**src/rtl/arp_tx_if.sv**
```systemverilog
// Byte-wide AXI-Stream link from the ARP reply generator to the Ethernet MAC.
// A byte transfers on a rising clock edge where tvalid && tready are both high. Once tvalid
// is raised, it and tdata/tlast stay unchanged until that transfer completes.
interface arp_tx_if;
  logic [7:0] tx_axis_mac_tdata;
  logic       tx_axis_mac_tvalid;
  logic       tx_axis_mac_tlast;
  logic       tx_axis_mac_tready;

  modport master (
    output tx_axis_mac_tdata,
    output tx_axis_mac_tvalid,
    output tx_axis_mac_tlast,
    input  tx_axis_mac_tready
  );

  modport slave (
    input  tx_axis_mac_tdata,
    input  tx_axis_mac_tvalid,
    input  tx_axis_mac_tlast,
    output tx_axis_mac_tready
  );
endinterface

```
**src/rtl/arp_tx.sv**
```systemverilog
// ARP reply generator: on each request, streams a 60-byte Ethernet/ARP reply frame (no FCS)
// over AXI-Stream, with a one-deep pending slot for requests that arrive while a frame is in flight.
module arp_tx #(
  parameter logic [47:0] LOCAL_MAC = 48'h00_0A_35_01_FE_C0,
  parameter logic [31:0] LOCAL_IP  = 32'hC0_A8_01_01
) (
  input  logic        tx_mac_aclk,
  input  logic        tx_mac_resetn,
  input  logic        tx_arp_req,
  input  logic [47:0] tx_arp_dmac,
  input  logic [31:0] tx_arp_dip,
  output logic        tx_arp_busy,
  arp_tx_if.master    axis,
  output logic [1:0]  dbg_state_o,
  output logic [5:0]  dbg_byte_cnt_o
);

  typedef enum logic [1:0] {
    IDLE = 2'd0,
    SEND = 2'd1,
    GAP  = 2'd2
  } state_e;

  localparam logic [5:0] LAST_BYTE = 6'd59;

  state_e      state_q, state_d;
  logic [5:0]  cnt_q, cnt_d;
  logic [47:0] act_dmac_q, act_dmac_d;
  logic [31:0] act_dip_q, act_dip_d;
  logic        pend_q, pend_d;
  logic [47:0] pend_dmac_q, pend_dmac_d;
  logic [31:0] pend_dip_q, pend_dip_d;

  logic       hs;
  logic       last_byte;
  logic [7:0] byte_val;

  assign hs        = (state_q == SEND) && axis.tx_axis_mac_tready;
  assign last_byte = (cnt_q == LAST_BYTE);

  // Byte sel (0 = most significant) of a 48-bit MAC address.
  function automatic logic [7:0] mac_byte(input logic [47:0] v, input logic [5:0] sel);
    logic [47:0] sh;
    sh = v << {sel, 3'b000};
    return sh[47:40];
  endfunction

  // Byte sel (0 = most significant) of a 32-bit IP address.
  function automatic logic [7:0] ip_byte(input logic [31:0] v, input logic [5:0] sel);
    logic [31:0] sh;
    sh = v << {sel, 3'b000};
    return sh[31:24];
  endfunction

  always_comb begin
    byte_val = 8'h00;
    if (cnt_q < 6'd6) begin
      byte_val = mac_byte(act_dmac_q, cnt_q);
    end else if (cnt_q < 6'd12) begin
      byte_val = mac_byte(LOCAL_MAC, cnt_q - 6'd6);
    end else if (cnt_q < 6'd22) begin
      // Ethertype, htype, ptype, hlen, plen and opcode (reply).
      case (cnt_q)
        6'd12:   byte_val = 8'h08;
        6'd13:   byte_val = 8'h06;
        6'd14:   byte_val = 8'h00;
        6'd15:   byte_val = 8'h01;
        6'd16:   byte_val = 8'h08;
        6'd17:   byte_val = 8'h00;
        6'd18:   byte_val = 8'h06;
        6'd19:   byte_val = 8'h04;
        6'd20:   byte_val = 8'h00;
        6'd21:   byte_val = 8'h02;
        default: byte_val = 8'h00;
      endcase
    end else if (cnt_q < 6'd28) begin
      byte_val = mac_byte(LOCAL_MAC, cnt_q - 6'd22);
    end else if (cnt_q < 6'd32) begin
      byte_val = ip_byte(LOCAL_IP, cnt_q - 6'd28);
    end else if (cnt_q < 6'd38) begin
      byte_val = mac_byte(act_dmac_q, cnt_q - 6'd32);
    end else if (cnt_q < 6'd42) begin
      byte_val = ip_byte(act_dip_q, cnt_q - 6'd38);
    end else begin
      byte_val = 8'h00;
    end
  end

  always_comb begin
    state_d     = state_q;
    cnt_d       = cnt_q;
    act_dmac_d  = act_dmac_q;
    act_dip_d   = act_dip_q;
    pend_d      = pend_q;
    pend_dmac_d = pend_dmac_q;
    pend_dip_d  = pend_dip_q;

    case (state_q)
      IDLE: begin
        if (tx_arp_req) begin
          act_dmac_d = tx_arp_dmac;
          act_dip_d  = tx_arp_dip;
          cnt_d      = 6'd0;
          state_d    = SEND;
        end
      end

      SEND: begin
        if (hs) begin
          if (last_byte) begin
            cnt_d   = 6'd0;
            state_d = GAP;
          end else begin
            cnt_d = cnt_q + 6'd1;
          end
        end
        if (tx_arp_req) begin
          pend_d      = 1'b1;
          pend_dmac_d = tx_arp_dmac;
          pend_dip_d  = tx_arp_dip;
        end
      end

      GAP: begin
        // A request arriving in the exit cycle is newer than any pending one, so it wins.
        if (tx_arp_req) begin
          act_dmac_d = tx_arp_dmac;
          act_dip_d  = tx_arp_dip;
          pend_d     = 1'b0;
          state_d    = SEND;
        end else if (pend_q) begin
          act_dmac_d = pend_dmac_q;
          act_dip_d  = pend_dip_q;
          pend_d     = 1'b0;
          state_d    = SEND;
        end else begin
          state_d = IDLE;
        end
        cnt_d = 6'd0;
      end

      default: begin
        state_d = IDLE;
        cnt_d   = 6'd0;
      end
    endcase
  end

  always_ff @(posedge tx_mac_aclk or negedge tx_mac_resetn) begin
    if (!tx_mac_resetn) begin
      state_q     <= IDLE;
      cnt_q       <= 6'd0;
      act_dmac_q  <= 48'd0;
      act_dip_q   <= 32'd0;
      pend_q      <= 1'b0;
      pend_dmac_q <= 48'd0;
      pend_dip_q  <= 32'd0;
    end else begin
      state_q     <= state_d;
      cnt_q       <= cnt_d;
      act_dmac_q  <= act_dmac_d;
      act_dip_q   <= act_dip_d;
      pend_q      <= pend_d;
      pend_dmac_q <= pend_dmac_d;
      pend_dip_q  <= pend_dip_d;
    end
  end

  // Outputs decode registered state only, so a reset drops them at once and they hold during stalls.
  assign axis.tx_axis_mac_tvalid = (state_q == SEND);
  assign axis.tx_axis_mac_tlast  = (state_q == SEND) && last_byte;
  assign axis.tx_axis_mac_tdata  = (state_q == SEND) ? byte_val : 8'h00;

  assign tx_arp_busy    = (state_q != IDLE) || pend_q;
  assign dbg_state_o    = state_q;
  assign dbg_byte_cnt_o = cnt_q;

endmodule

```
**src/flat_wrapper.sv**
```systemverilog
// flat-port wrapper written by rule: the top's interface ports become plain ports
module arp_tx_flat 
#(
  parameter logic [47:0] LOCAL_MAC = 48'h00_0A_35_01_FE_C0,
  parameter logic [31:0] LOCAL_IP  = 32'hC0_A8_01_01
)
  (tx_mac_aclk, tx_mac_resetn, tx_arp_req, tx_arp_dmac, tx_arp_dip, tx_arp_busy, dbg_state_o, dbg_byte_cnt_o, axis_tx_axis_mac_tdata, axis_tx_axis_mac_tvalid, axis_tx_axis_mac_tlast, axis_tx_axis_mac_tready);
  arp_tx_if axis_i ();
  input  logic tx_mac_aclk;
  input  logic tx_mac_resetn;
  input  logic tx_arp_req;
  input  logic [47:0] tx_arp_dmac;
  input  logic [31:0] tx_arp_dip;
  output logic tx_arp_busy;
  output logic [1:0] dbg_state_o;
  output logic [5:0] dbg_byte_cnt_o;
  output wire logic [$bits(axis_i.tx_axis_mac_tdata)-1:0] axis_tx_axis_mac_tdata;
  output wire logic [$bits(axis_i.tx_axis_mac_tvalid)-1:0] axis_tx_axis_mac_tvalid;
  output wire logic [$bits(axis_i.tx_axis_mac_tlast)-1:0] axis_tx_axis_mac_tlast;
  input wire logic [$bits(axis_i.tx_axis_mac_tready)-1:0] axis_tx_axis_mac_tready;
  assign axis_tx_axis_mac_tdata = axis_i.tx_axis_mac_tdata;
  assign axis_tx_axis_mac_tvalid = axis_i.tx_axis_mac_tvalid;
  assign axis_tx_axis_mac_tlast = axis_i.tx_axis_mac_tlast;
  assign axis_i.tx_axis_mac_tready = axis_tx_axis_mac_tready;
  arp_tx #(.LOCAL_MAC(LOCAL_MAC), .LOCAL_IP(LOCAL_IP)) u_core (.tx_mac_aclk(tx_mac_aclk), .tx_mac_resetn(tx_mac_resetn), .tx_arp_req(tx_arp_req), .tx_arp_dmac(tx_arp_dmac), .tx_arp_dip(tx_arp_dip), .tx_arp_busy(tx_arp_busy), .axis(axis_i), .dbg_state_o(dbg_state_o), .dbg_byte_cnt_o(dbg_byte_cnt_o));
endmodule
```
**config.mk**
```make
export PLATFORM = ihp-sg13g2
export DESIGN_NAME = arp_tx_flat
export DESIGN_NICKNAME = d
export VERILOG_FILES = /design/src/rtl/arp_tx_if.sv /design/src/rtl/arp_tx.sv /design/src/flat_wrapper.sv
export SDC_FILE = /design/constraint.sdc
export NUM_CORES = 1
export LEC_CHECK = 0
export ABC_AREA = 1
export BUFFER_PORTS_ARGS = -buffer_cell sg13g2_buf_2
export CAP_MARGIN = 20
export CORE_MARGIN = 20
export CORE_UTILIZATION = 25
export DETAILED_ROUTE_END_ITERATION = 16
export PLACE_DENSITY = 0.42
export RECOVER_POWER = 100
export SLEW_MARGIN = 20
export SYNTH_ARGS = -nofsm -noshare
export SYNTH_HDL_FRONTEND = slang
export SYNTH_SLANG_ARGS = --single-unit
```
**constraint.sdc**
```tcl
create_clock -name tx_mac_aclk -period 2.25 [get_ports tx_mac_aclk]
set_clock_uncertainty 0.05 [all_clocks]
set_input_delay 0 -clock tx_mac_aclk [delete_from_list [all_inputs] [get_ports tx_mac_aclk]]
set_output_delay 0 -clock tx_mac_aclk [all_outputs]
set_load 0.03 [all_outputs]
```
# == After elaboration in Yosys (flattened, before gate mapping) ==
# Memory sizes are Yosys's and may differ from the RTL's.
# Cells that the tools add are included.
# op_classes
mux,29
n_reduce_logical,12
shifts,6
n_eq_ne,8
addsub,6
order_cmp,7
# op_table
cell,n
$mux W48,3
$mux W32,3
$pmux W48 S2,1
$shl A36 B9 Y48 const A,2
$shl A48 B9 Y48,2
$mux W8,9
$pmux W32 S2,1
$shl A32 B9 Y32,1
$shl A32 B9 Y32 const A,1
$lt A6 B6 Y1 const B,3
$mux W6,3
$lt A6 B5 Y1 const B,2
$pmux W6 S2,1
$sub A6 B5 Y6 const B,2
$sub A6 B6 Y6 const B,2
$mux W2,4
$add A6 B1 Y6 const B,1
$eq A6 B6 Y1 const B,1
$lt A6 B3 Y1 const B,1
$lt A6 B4 Y1 const B,1
$pmux W2 S3,1
$reduce_and A2 Y1,3
$reduce_and A3 Y1,2
$reduce_bool A2 Y1,3
other kinds (11),15
# totals
mem_bits_ro,128
wordCells,76
n_memories,1
regBits,169
# memory_table
name,words,width,rd,rd_ports_with_merged_regs,wr,line_no,text
(name not given),32,4,1,0,0,arp_tx.sv:63,case (cnt_q)

# == Logic depth before layout (Yosys ltp) ==
# Gate-level depths: netlist of the first run.
# depth
depth_word,10
mapped_depth,11
depth_no_buf,9

# == Least setup slack after synthesis of the first run ==
# OpenSTA, ideal clock, no wires.
# synth_timing
kind,reg2reg
from,register u_core.state_q[0] (netlist: u_core.dbg_state_o[0])
to,register u_core.pend_dmac_q[33]
stages_incl_launch_ff,9
n_path_buf,3
period_less_slack_ps,1167
arrival_ps,995
slack_ps,1083
cell_sequence,dfrbpq_1 inv_2 nor2_2 nand2_1 buf_4 buf_4 buf_2 nand2_1 o21ai_1
# synth_between
elab_chain_cells,2
# synth_lines
element,line_no,text
start: declaration,arp_tx.sv:26,"state_e state_q, state_d;"
start signal: assignment,arp_tx.sv:159,state_q <= state_d;
$eq A2 B1 Y1,-,
named net axis_tx_axis_mac_tvalid,flat_wrapper.sv:18,output wire logic [$bits(axis_i.tx_axis_mac_tvalid)-1:0] axis_tx_axis_mac_tvalid;
$reduce_and A2 Y1 (no source line),-,
end signal: assignment,arp_tx.sv:164,pend_dmac_q <= pend_dmac_d;
end: declaration,arp_tx.sv:31,"logic [47:0] pend_dmac_q, pend_dmac_d;"
# The timed path passes the listed nets, and every way through them passes these cells.
# A chain may end at the register's enable or synchronous reset.

# == Worst setup path after layout of the first run ==
# layout_timing
from,register u_core.cnt_q[1] (netlist: u_core.dbg_byte_cnt_o[1])
to,output axis_tx_axis_mac_tlast
# layout_between
elab_chain_cells,2
# layout_lines
element,line_no,text
start: declaration,arp_tx.sv:27,"logic [5:0] cnt_q, cnt_d;"
start signal: assignment,arp_tx.sv:160,cnt_q <= cnt_d;
$eq A6 B6 Y1,arp_tx.sv:39,assign last_byte = (cnt_q == LAST_BYTE);
$logic_and A1 B1 Y1,arp_tx.sv:171,assign axis.tx_axis_mac_tlast = (state_q == SEND) && last_byte;
end: declaration,flat_wrapper.sv:19,output wire logic [$bits(axis_i.tx_axis_mac_tlast)-1:0] axis_tx_axis_mac_tlast;
# No other way between the ends.

==> results of run 1 <==
-- synth_stat cells, drive strengths merged, types with 3 or more instances --
master  instances  area [sq um]
nor2           63           483
nand2b         15           136
a22oi           5          54.2
a21oi          10          90.7
nor3           15           158
nand3          25           227
nand2         321          2360
nand4           3          32.7
buf            68           760
dfrbpq        169          8280
nor2b          10          94.3
o21ai         257          2330
inv           112           624
-- report_power, final --
| group | switching, W | total (W) | internal, W |
|---|---|---|---|
| sequential | 0.000524 | 0.00639 | 0.00587 |
| combinational | 0.00185 | 0.00291 | 0.00106 |
| clock | 0.00103 | 0.00315 | 0.00212 |
-- final timing paths --
kind | to | slack, ns | cells after the start
setup / recovery | axis_tx_axis_mac_tlast | 0.26 | 6
hold / removal | u_core.dbg_byte_cnt_o[0]$_DFFE_PN0P_ | 0.11 | 5
max in group asynchronous | u_core.pend_dmac_q[41]$_DFFE_PN0P_ | 0.90 | 6
setup reg to reg | u_core.pend_dip_q[8]$_DFFE_PN0P_ | 0.34 | 7
hold reg to reg | u_core.pend_dmac_q[0]$_DFFE_PN0P_ | 0.24 | 2
min in group asynchronous | u_core.act_dip_q[21]$_DFFE_PN0P_ | 0.37 | 2
-- per-stage QoR --
stage	power, W	instance area (sq um)	setup slack [ns]	util	hold slack (ns)
after floorplan	0.00831	15700	1.08	-	0.0470
after global placement	0.00933	16800	0.479	0.274	0.145
after detailed placement	0.00933	16800	0.486	0.274	0.144
after CTS	0.0126	19700	0.260	0.321	0.0488
after global routing	0.0132	19700	0.0527	0.320	0.115
final	0.0125	19700	0.260	0.320	0.114
-- logic make-up after synthesis --
kind of cell | count (synthesis)
AOI/OAI and AO/OA | 272
xor gates and xnor gates | 1
buffers and inverters | 180
and+or+nand+nor | 455
DFF | 169
-- what timing repair did --
action                                 CTS  global route
hold buffers                            82             0
resized for setup                        0             0
endpoints found under the hold margin  174             0
-- layout make-up --
type	count	area share
Sequential cell	169	0.421
Clock inverter	9	0.00249
Clock buffer	49	0.0765
Inverter	112	0.0315
Timing Repair Buffer	315	0.162
Multi-Input combinational cell	728	0.306
-- sequential cells by signal, indices dropped and copies added (netlist names) --
register and flops:
u_core.dbg_byte_cnt_o 6, u_core.pend_dip_q 32, u_core.act_dip_q 32, u_core.act_dmac_q 48
u_core.pend_dmac_q 48, u_core.pend_q 1, u_core.dbg_state_o 2
-- worst register-to-register path: cells and delay by family, from the launching register on --
kind,cells,stage delay (ns)
buffers and inverters,4,0.54
DFF,1,0.20
AOI/OAI and AO/OA,1,0.11
and+or+nand+nor,2,0.87
-- per-layer routing --
layer / vias up / track usage / share of wire
Metal1: 4186 / - / -
Metal2: 3582 / 0.132 / 0.50
Metal3: 54 / 0.103 / 0.49
Metal4: 0 / 0 / 0.011
Metal5: - / 0 / 0
==> results.md, run 1 <==
* Status: complete, but fails checks
* Failing checks: max-fanout violations
* Compound-Gate Fraction of Synth Area at 0.158
* Req. time, crit path at 2.20 ns
* Mapped Nets at 1161
* Area share of and/or/nand/nor cells after synthesis at 0.225
* Hold Fails Final Rpt at 0
* Die Span Y at 291 um
* Vias per cell at 5.66
* CTS Buf Count at 49
* CTS Sinks at 169
* Critical Path Source: u_core.dbg_byte_cnt_o[1]$_DFFE_PN0P_
* Placed insts at 1242
* Family with the most delay on the worst path: simple AND/OR/NAND/NOR gates
* Max-cap viol count at 0
* # diodes at 0
* Kind of critical path: reg2out
* Share of layout cells above drive strength 1 at 0.116
* Post-synthesis sequential area ratio at 0.528
* Hold path start: tx_arp_req
* Tmin final at 1.99 ns
* First-pass GRT wire length at 57.0 mm
* Die area at 84400 sq um
* Combinational family with the most area after synthesis: simple AND/OR/NAND/NOR gates
* Layout area overhead at 25.3%
* CP most frequent cell: buf_1
* Post-CTS setup buffers at 0
* FILL cells at 4147
* Critical path launch point type: flop
* Initial antenna violation count at 0
* Clock transition at path regs at 0.03 ns
* Mapped Avg Cell Area at 14.6 sq um
* Routability Congestion at 0.501
* Detail Route Metal4 WL at 419 um
* Most common cell after layout, fill and taps aside: nand2_1
* Wirelength per Cell at 26.8 um
* Rel. slew slack at 0.786
* Setup violators final at 0
* DP HPWL at 28.8 mm
* H-tree levels at 5
* Core region area at 61400 sq um
* Worst-Margin Slew at 0.535 ns
* Pre-antenna DRT Iters at 4
* Largest net degree at the start of global routing at 17
* Final Cycle Share at 0.885
* GRT Overall Usage at 0.0581
* Setup tns final at 0 ns
* Vias in the first global route at 8554
* Antenna Nets Post-Route at 0
* Mapped cell area at 15700 sq um
* Peak supply drop at 23.6 mV
* Cell count after synthesis at 1077
* Flops & latches, synth at 169
* DRC at 0
* Metal3 routed WL at 18.2 mm
* Distinct cells, synth at 25
* Num rows at 65
* RSZ-0062 raised after global routing: false
* Total wire length at 37.1 mm
* LEAKAGE at 2720 nW
* Clk root buf: buf_8
* Crit-path max cell delay at 0.29 ns
* FF+latch area at 8280 sq um
* Worst path arrival time at 1.94 ns
* CP Buf/Inv Count at 3
* Xor-xnor portion of the synthesized cell area at 0.000925
* Skew-Pair Late Insertion Delay at 0.38 ns
* Metal2 wire length at 18.5 mm
* FF-to-FF Start: u_core.dbg_state_o[0]$_DFFE_PN0P_
* Finished Layout Cells at 1382
* Multiplexer area fraction after synthesis at 0
* Top-level I/O count at 103
* Slowest CP cell: nand4_1
* CTS max path bufs at 3
* Hold WC Path Type: in2reg
* Fin. max-slew vios at 0
* Worst-path maximum fanout at 7
* Max-fanout violation count at 1
* Cell Chain, Critical Path: nand2_1, buf_1, inv_1, nand4_1, nor2_1, buf_1
* Area of the multi-input gates at 6020 sq um
* CTS tree: built
* Tapcells at 0
* # port buffers at 102
* Primary FF master, synth: dfrbpq_1
* CP Capture Type: output pin
* Die Wd at 291 um
* DR vias at 7822
* Grt ovf at 0
* Most frequent cells in the layout: 314 x nand2_1, 257 x o21ai_1, 169 x dfrbpq_1
* Cell Pwr Density at 633 nW/um^2
* Starting Density at 0.255
* Nets@finish at 1459
* Peak Freq at 502 MHz
* 1st-iter DRT viols at 334
* Yosys Warn Count at 1
Note: power is estimated with default switching activity, not from simulation.
==> inputs of run 2 (changes only) <==
Settings changed: ABC_CLOCK_PERIOD_IN_PS from default to 2250, CORE_UTILIZATION 25 to 35, PLACE_DENSITY 0.42 to 0.54.
==> results.md, run 2 (synthesized netlist as in run 1, its figures left out) <==
* Total wire length at 34.4 mm (-7.3%)
* FILL cells at 2721 (-34%)
* 1st-iter DRT viols at 332 (-0.60%)
* Finished Layout Cells at 1380 (-0.14%)
* Routability Congestion at 0.528 (+5.3%)
* Nets@finish at 1457 (-0.14%)
* Most frequent cells in the layout: 314 x nand2_1, 257 x o21ai_1, 169 x dfrbpq_1
* CTS max path bufs at 3 (unchanged)
* Share of layout cells above drive strength 1 at 0.113 (-0.00273)
* Critical path launch point type: flop
* Failing checks: max-fanout violations
* Peak Freq at 522 MHz (+3.9%)
* Hold Fails Final Rpt at 0 (unchanged)
* # diodes at 0 (unchanged)
* First-pass GRT wire length at 53.3 mm (-6.6%)
* Skew-Pair Late Insertion Delay at 0.38 ns (about the same)
* Placed inst area at 16800 sq um (-0.31%)
* Max-cap viol count at 0 (unchanged)
* Status: complete, but fails checks
* Num rows at 55 (-15%)
* Max-fanout violation count at 1 (unchanged)
* Cell Chain, Critical Path: buf_1, nand2_1, inv_1, a22oi_1, a21oi_1, nor2_1, a21oi_1, buf_1
* Die Wd at 252 um (-13%)
* Post-place setup slack at 0.696 ns (+0.210 ns)
* Worst path arrival time at 1.86 ns (-0.08 ns)
* Top-level I/O count at 103 (unchanged)
* Worst-Margin Slew at 0.310 ns (-0.225 ns)
* Initial antenna violation count at 0 (unchanged)
* Kind of critical path: reg2out
* Largest regs: u_core.act_dmac_q: 48 flops, u_core.pend_dmac_q: 48 flops
* RSZ-0062 raised after global routing: false
* Final Util at 0.448 (+0.128)
* Layout area overhead at 25.4% (about the same)
* LEAKAGE at 1630 nW (-40%)
* Design area at 19700 sq um (about the same)
* DP HPWL at 26.4 mm (-8.4%)
* Starting Density at 0.357 (+0.102)
* Vias in the first global route at 8293 (-3.1%)
* Cell Pwr Density at 629 nW/um^2 (-0.66%)
* Clock transition at path regs at 0.03 ns (about the same)
* Req. time, crit path at 2.20 ns (about the same)
* Die area at 63400 sq um (-25%)
* Most common cell after layout, fill and taps aside: nand2_1
* Wirelength per Cell at 24.9 um (-7.1%)
* Clk root buf: buf_8
* CTS Sinks at 169 (unchanged)
* Tmin final at 1.91 ns (-0.0756 ns)
* CP Capture Type: output pin
* Grt ovf at 0 (unchanged)
* Final Cycle Share at 0.851 (-0.0336)
* GRT Overall Usage at 0.0727 (+0.0146)
* Hold WC Path Type: in2reg
* # port buffers at 102 (unchanged)
* CTS tree: built
* Crit-path max cell delay at 0.26 ns (-0.03 ns)
* Largest net degree at the start of global routing at 17 (unchanged)
* Family with the most delay on the worst path: buffers and inverters
* Final worst slack at 0.335 ns (+0.0756 ns)
* Placed insts at 1235 (-0.56%)
* Tapcells at 0 (unchanged)
* Setup violators final at 0 (unchanged)
* Setup tns final at 0 ns (unchanged)
* Antenna Nets Post-Route at 0 (unchanged)
* Peak supply drop at 15.8 mV (-33%)
* Die Span Y at 252 um (-13%)
* Vias per cell at 5.69 (+0.62%)
* DRC at 0 (unchanged)
* Core region area at 43900 sq um (-29%)
* Pre-antenna DRT Iters at 4 (unchanged)
* DR vias at 7859 (+0.47%)
* Fin. max-slew vios at 0 (unchanged)
* CTS Buf Count at 49 (unchanged)
* Rel. slew slack at 0.876 (+0.0899)
* CP Buf/Inv Count at 3 (unchanged)
* Worst-path maximum fanout at 8 (+1)
* Slowest CP cell: inv_1
* H-tree levels at 5 (unchanged)
==> run 2: power breakdown <==
| part | switching, W | internal, W |
|---|---|---|
| registers | 0.000505 | 0.00587 |
| clock network | 0.000986 | 0.00212 |
| logic | 0.00183 | 0.00107 |
| total | 0.00332 | 0.00906 |
==> run 2: per-layer routing <==
layer / global-route usage / vias up / wire (um)
Metal1: - / 4182 / -
Metal2: 0.171 / 3575 / 17600
Metal3: 0.123 / 96 / 16000
Metal4: 0.00159 / 6 / 735
Metal5: 0 / - / 24
==> run 2: worst reg2reg max path: cells and delay by family, from the launching register on <==
family,cells,stage delay (ns)
buffers and inverters,5,0.97
and+or+nand+nor,2,0.39
DFF,1,0.19
AOI/OAI and AO/OA,1,0.10
==> run 2: through the flow <==
| step | hold WS [ns] | power, W |
|---|---|---|
| after detailed placement | 0.143 | 0.00925 |
| after global placement | 0.143 | 0.00924 |
| after global routing | 0.0626 | 0.0131 |
| after CTS | 0.0855 | 0.0125 |
| after floorplan | 0.0470 | 0.00831 |
| final | 0.134 | 0.0124 |
==> run 2: cell type report <==
cell class | count | area [sq um] | share of cell area
clock inverter | 9 | 49.0 | 0.00249
timing repair buffer | 313 | 3210 | 0.163
multi-input combinational | 728 | 6020 | 0.306
sequential | 169 | 8280 | 0.421
clock buffer | 49 | 1500 | 0.0764
inverter | 112 | 619 | 0.0314
==> run 2: worst paths after layout <==
kind / from / to / slack [ns] / cells after the start
min in group asynchronous: tx_mac_resetn / u_core.act_dmac_q[35]$_DFFE_PN0P_ / 0.48 / 3
worst min register to register: u_core.act_dip_q[23]$_DFFE_PN0P_ / u_core.act_dip_q[23]$_DFFE_PN0P_ / 0.24 / 2
max in group asynchronous: tx_mac_resetn / u_core.act_dip_q[26]$_DFFE_PN0P_ / 1.02 / 5
worst min-delay path: tx_arp_dmac[19] / u_core.pend_dmac_q[19]$_DFFE_PN0P_ / 0.13 / 4
worst max register to register: u_core.dbg_state_o[0]$_DFFE_PN0P_ / u_core.pend_dip_q[29]$_DFFE_PN0P_ / 0.43 / 8
worst max-delay path: u_core.dbg_byte_cnt_o[0]$_DFFE_PN0P_ / axis_tx_axis_mac_tdata[5] / 0.34 / 8
==> run 2: timing repair <==
action / CTS / global route
setup buffers: 0 / 0
endpoints found under the setup margin: 0 / 0
hold buffers: 87 / 0
endpoints found under the hold margin: 170 / 0
gates resized for setup: 0 / 0
==> inputs of run 3 (changes only) <==
Settings changed: ABC_CLOCK_PERIOD_IN_PS 2250 to 1600, PLACE_DENSITY 0.54 to 0.56, RECOVER_POWER 100 to default, SKIP_CTS_REPAIR_TIMING from default to 1.
Clock period 2.25 ns to 1.6 ns, I/O delays scaled along.
==> results.md, run 3 (synthesized netlist as in run 1, its figures left out) <==
* RSZ-0062 raised after global routing: true
* Setup tns final at 0 ns (unchanged)
* # diodes at 0 (unchanged)
* Placed inst area at 17000 sq um (+1.2%)
* DP HPWL at 26.3 mm (-0.43%)
* Vias in the first global route at 7982 (-3.8%)
* Antenna Nets Post-Route at 0 (unchanged)
* Clk root buf: buf_8
* Hold Path End: u_core.pend_dip_q[28]$_DFFE_PN0P_
* CP Buf/Inv Count at 3 (unchanged)
* Detail Route Metal4 WL at 679 um (-7.6%)
* Largest net degree at the start of global routing at 17 (unchanged)
* Layout area overhead at 30.9%
* Most common cell after layout, fill and taps aside: nand2_1
* Crit-path max cell delay at 0.24 ns (-0.02 ns)
* Share of layout cells above drive strength 1 at 0.176 (+0.0626)
* Reg2reg setup slack at 0.25 ns (-0.18 ns)
* FF-to-FF Start: u_core.dbg_state_o[1]$_DFFE_PN0P_
* CTS Buf Count at 49 (unchanged)
* 1st-iter DRT viols at 360 (+8.4%)
* Peak Freq at 650 MHz
* Die area at 63400 sq um (unchanged)
* Initial antenna violation count at 0 (unchanged)
* Hold path start: tx_arp_req
* CTS tree: built
* Total wire length at 34.2 mm (-0.63%)
* Final Cycle Share at 0.962
* Critical path launch point type: flop
* Failing checks: max-fanout violations
* Post-place setup slack at 0.230 ns (-0.467 ns)
* Worst-path maximum fanout at 7 (-1)
* Worst-Margin Slew at 0.317 ns (+0.00725 ns)
* Grt ovf at 0 (unchanged)
* Fin. max-slew vios at 0 (unchanged)
* Slowest CP cell: dfrbpq_2
* LEAKAGE at 1590 nW (-2.5%)
* Num rows at 55 (unchanged)
* Pre-antenna DRT Iters at 5 (+1)
* Req. time, crit path at 1.55 ns (-0.65 ns)
* CTS max path bufs at 3 (unchanged)
* Tapcells at 0 (unchanged)
* Metal2 wire length at 17.2 mm (-2.2%)
* Family with the most delay on the worst path: simple AND/OR/NAND/NOR gates
* Max-fanout violation count at 1 (unchanged)
* Rel. slew slack at 0.873 (-0.00289)
* Worst path arrival time at 1.49 ns (-0.37 ns)
* DR vias at 7960 (+1.3%)
* Reg-to-reg endpoint: u_core.act_dip_q[14]$_DFFE_PN0P_
* Tmin final at 1.54 ns
* Nets@finish at 1512 (+3.8%)
* CP Capture Type: output pin
* Starting Density at 0.357 (unchanged)
* Final worst slack at 0.0614 ns (-0.274 ns)
* Largest regs: u_core.act_dmac_q: 48 flops, u_core.pend_dmac_q: 48 flops
* Clock transition at path regs at 0.03 ns (about the same)
* DRC at 0 (unchanged)
* Most frequent cells in the layout: 305 x nand2_1, 257 x o21ai_1, 164 x dfrbpq_1
* CTS Sinks at 169 (unchanged)
* Core region area at 43900 sq um (unchanged)
* GRT Overall Usage at 0.0698 (-0.00295)
* Setup violators final at 0 (unchanged)
* Die Wd at 252 um (unchanged)
* Wirelength per Cell at 23.8 um (-4.4%)
* Hold Fails Final Rpt at 0 (unchanged)
* Status: complete, but fails checks
* Cell Chain, Critical Path: buf_8, nor2_2, buf_1, nand2_2, nor2b_2, nor2_1, nand2_1, nand2_1, nor3_2, nor2_2, buf_8
* Die Span Y at 252 um (unchanged)
* Reg2reg path depth at 9 (+1)
* Skew-Pair Late Insertion Delay at 0.37 ns (about the same)
* Hold WC Path Type: in2reg
* H-tree levels at 5 (unchanged)
* Worst hold path depth at 5 (+1)
* Kind of critical path: reg2out
* Design area at 20500 sq um (+4.4%)
* Top-level I/O count at 103 (unchanged)
* Vias per cell at 5.55 (-2.6%)
* Peak supply drop at 30.4 mV (+93%)
* Max-cap viol count at 0 (unchanged)
* First-pass GRT wire length at 50.9 mm (-4.4%)
* Power, Total at 0.0183 W (+48%)
* Cell Pwr Density at 890 nW/um^2 (+41%)
* Metal3 routed WL at 16.3 mm (+1.6%)
* # port buffers at 102 (unchanged)
* Routability Congestion at 0.492 (-6.8%)
[run 3: changes by cell type in the layout (fill, tap and decap cells not counted), sizes merged]
cell,before,now
dlygate4sd3,87,82
buf,275,335
[run 3: worst max path at each step]
stage / startpoint / endpoint / depth (start not counted)
3_3_place_gp: u_core.dbg_byte_cnt_o[0]$_DFFE_PN0P_ / axis_tx_axis_mac_tdata[1] / 9
3_5_place_dp: u_core.dbg_byte_cnt_o[0]$_DFFE_PN0P_ / axis_tx_axis_mac_tdata[3] / 12
2_1_floorplan: u_core.dbg_state_o[0]$_DFFE_PN0P_ / u_core.pend_dmac_q[33]$_DFFE_PN0P_ / 8
6_report: u_core.dbg_byte_cnt_o[1]$_DFFE_PN0P_ / axis_tx_axis_mac_tdata[6] / 11
5_1_grt: u_core.dbg_byte_cnt_o[2]$_DFFE_PN0P_ / axis_tx_axis_mac_tdata[3] / 11
4_1_cts: u_core.dbg_byte_cnt_o[0]$_DFFE_PN0P_ / axis_tx_axis_mac_tdata[3] / 12
[run 3: final cells by class]
cell class,instances,area [sq um]
Sequential cell,169,8290
Timing Repair Buffer,368,3910
Multi-Input combinational cell,728,6150
Clock buffer,49,1500
Fill cell,2691,23400
Clock inverter,9,49.0
Inverter,112,633
[run 3: metrics by stage]
step | hold slack [ns] | cells | utilization
5_1_grt | 0.0209 | 1435 | 0.468
4_1_cts | -0.261 | 1311 | 0.422
6_report | 0.0261 | 1435 | 0.468
3_5_place_dp | 0.142 | 1253 | 0.387
2_1_floorplan | 0.0470 | 1077 | -
3_3_place_gp | 0.141 | 1252 | 0.387
[run 3: worst reg2reg max path, stage delays in order (launching register included)]
cell and delay (ns):
dfrbpq_1 0.20, inv_1 0.07, nand3_1 0.14, nand3_1 0.09, buf_2 0.12, buf_2 0.09
buf_1 0.14, buf_1 0.19, nand2_1 0.08, o21ai_1 0.05
[run 3: where the power goes]
part / switching (W) / internal [W]
Clock: 0.00139 / 0.00298
Combinational: 0.00278 / 0.00211
Sequential: 0.000750 / 0.00826
Total: 0.00492 / 0.0134
[run 3: layer usage]
layer | global-route usage | vias up | part of all wire
Metal1 | - | 4305 | -
Metal2 | 0.158 | 3562 | 0.50
Metal3 | 0.124 | 93 | 0.48
Metal4 | 0.000208 | 0 | 0.020
Metal5 | 0 | - | 0
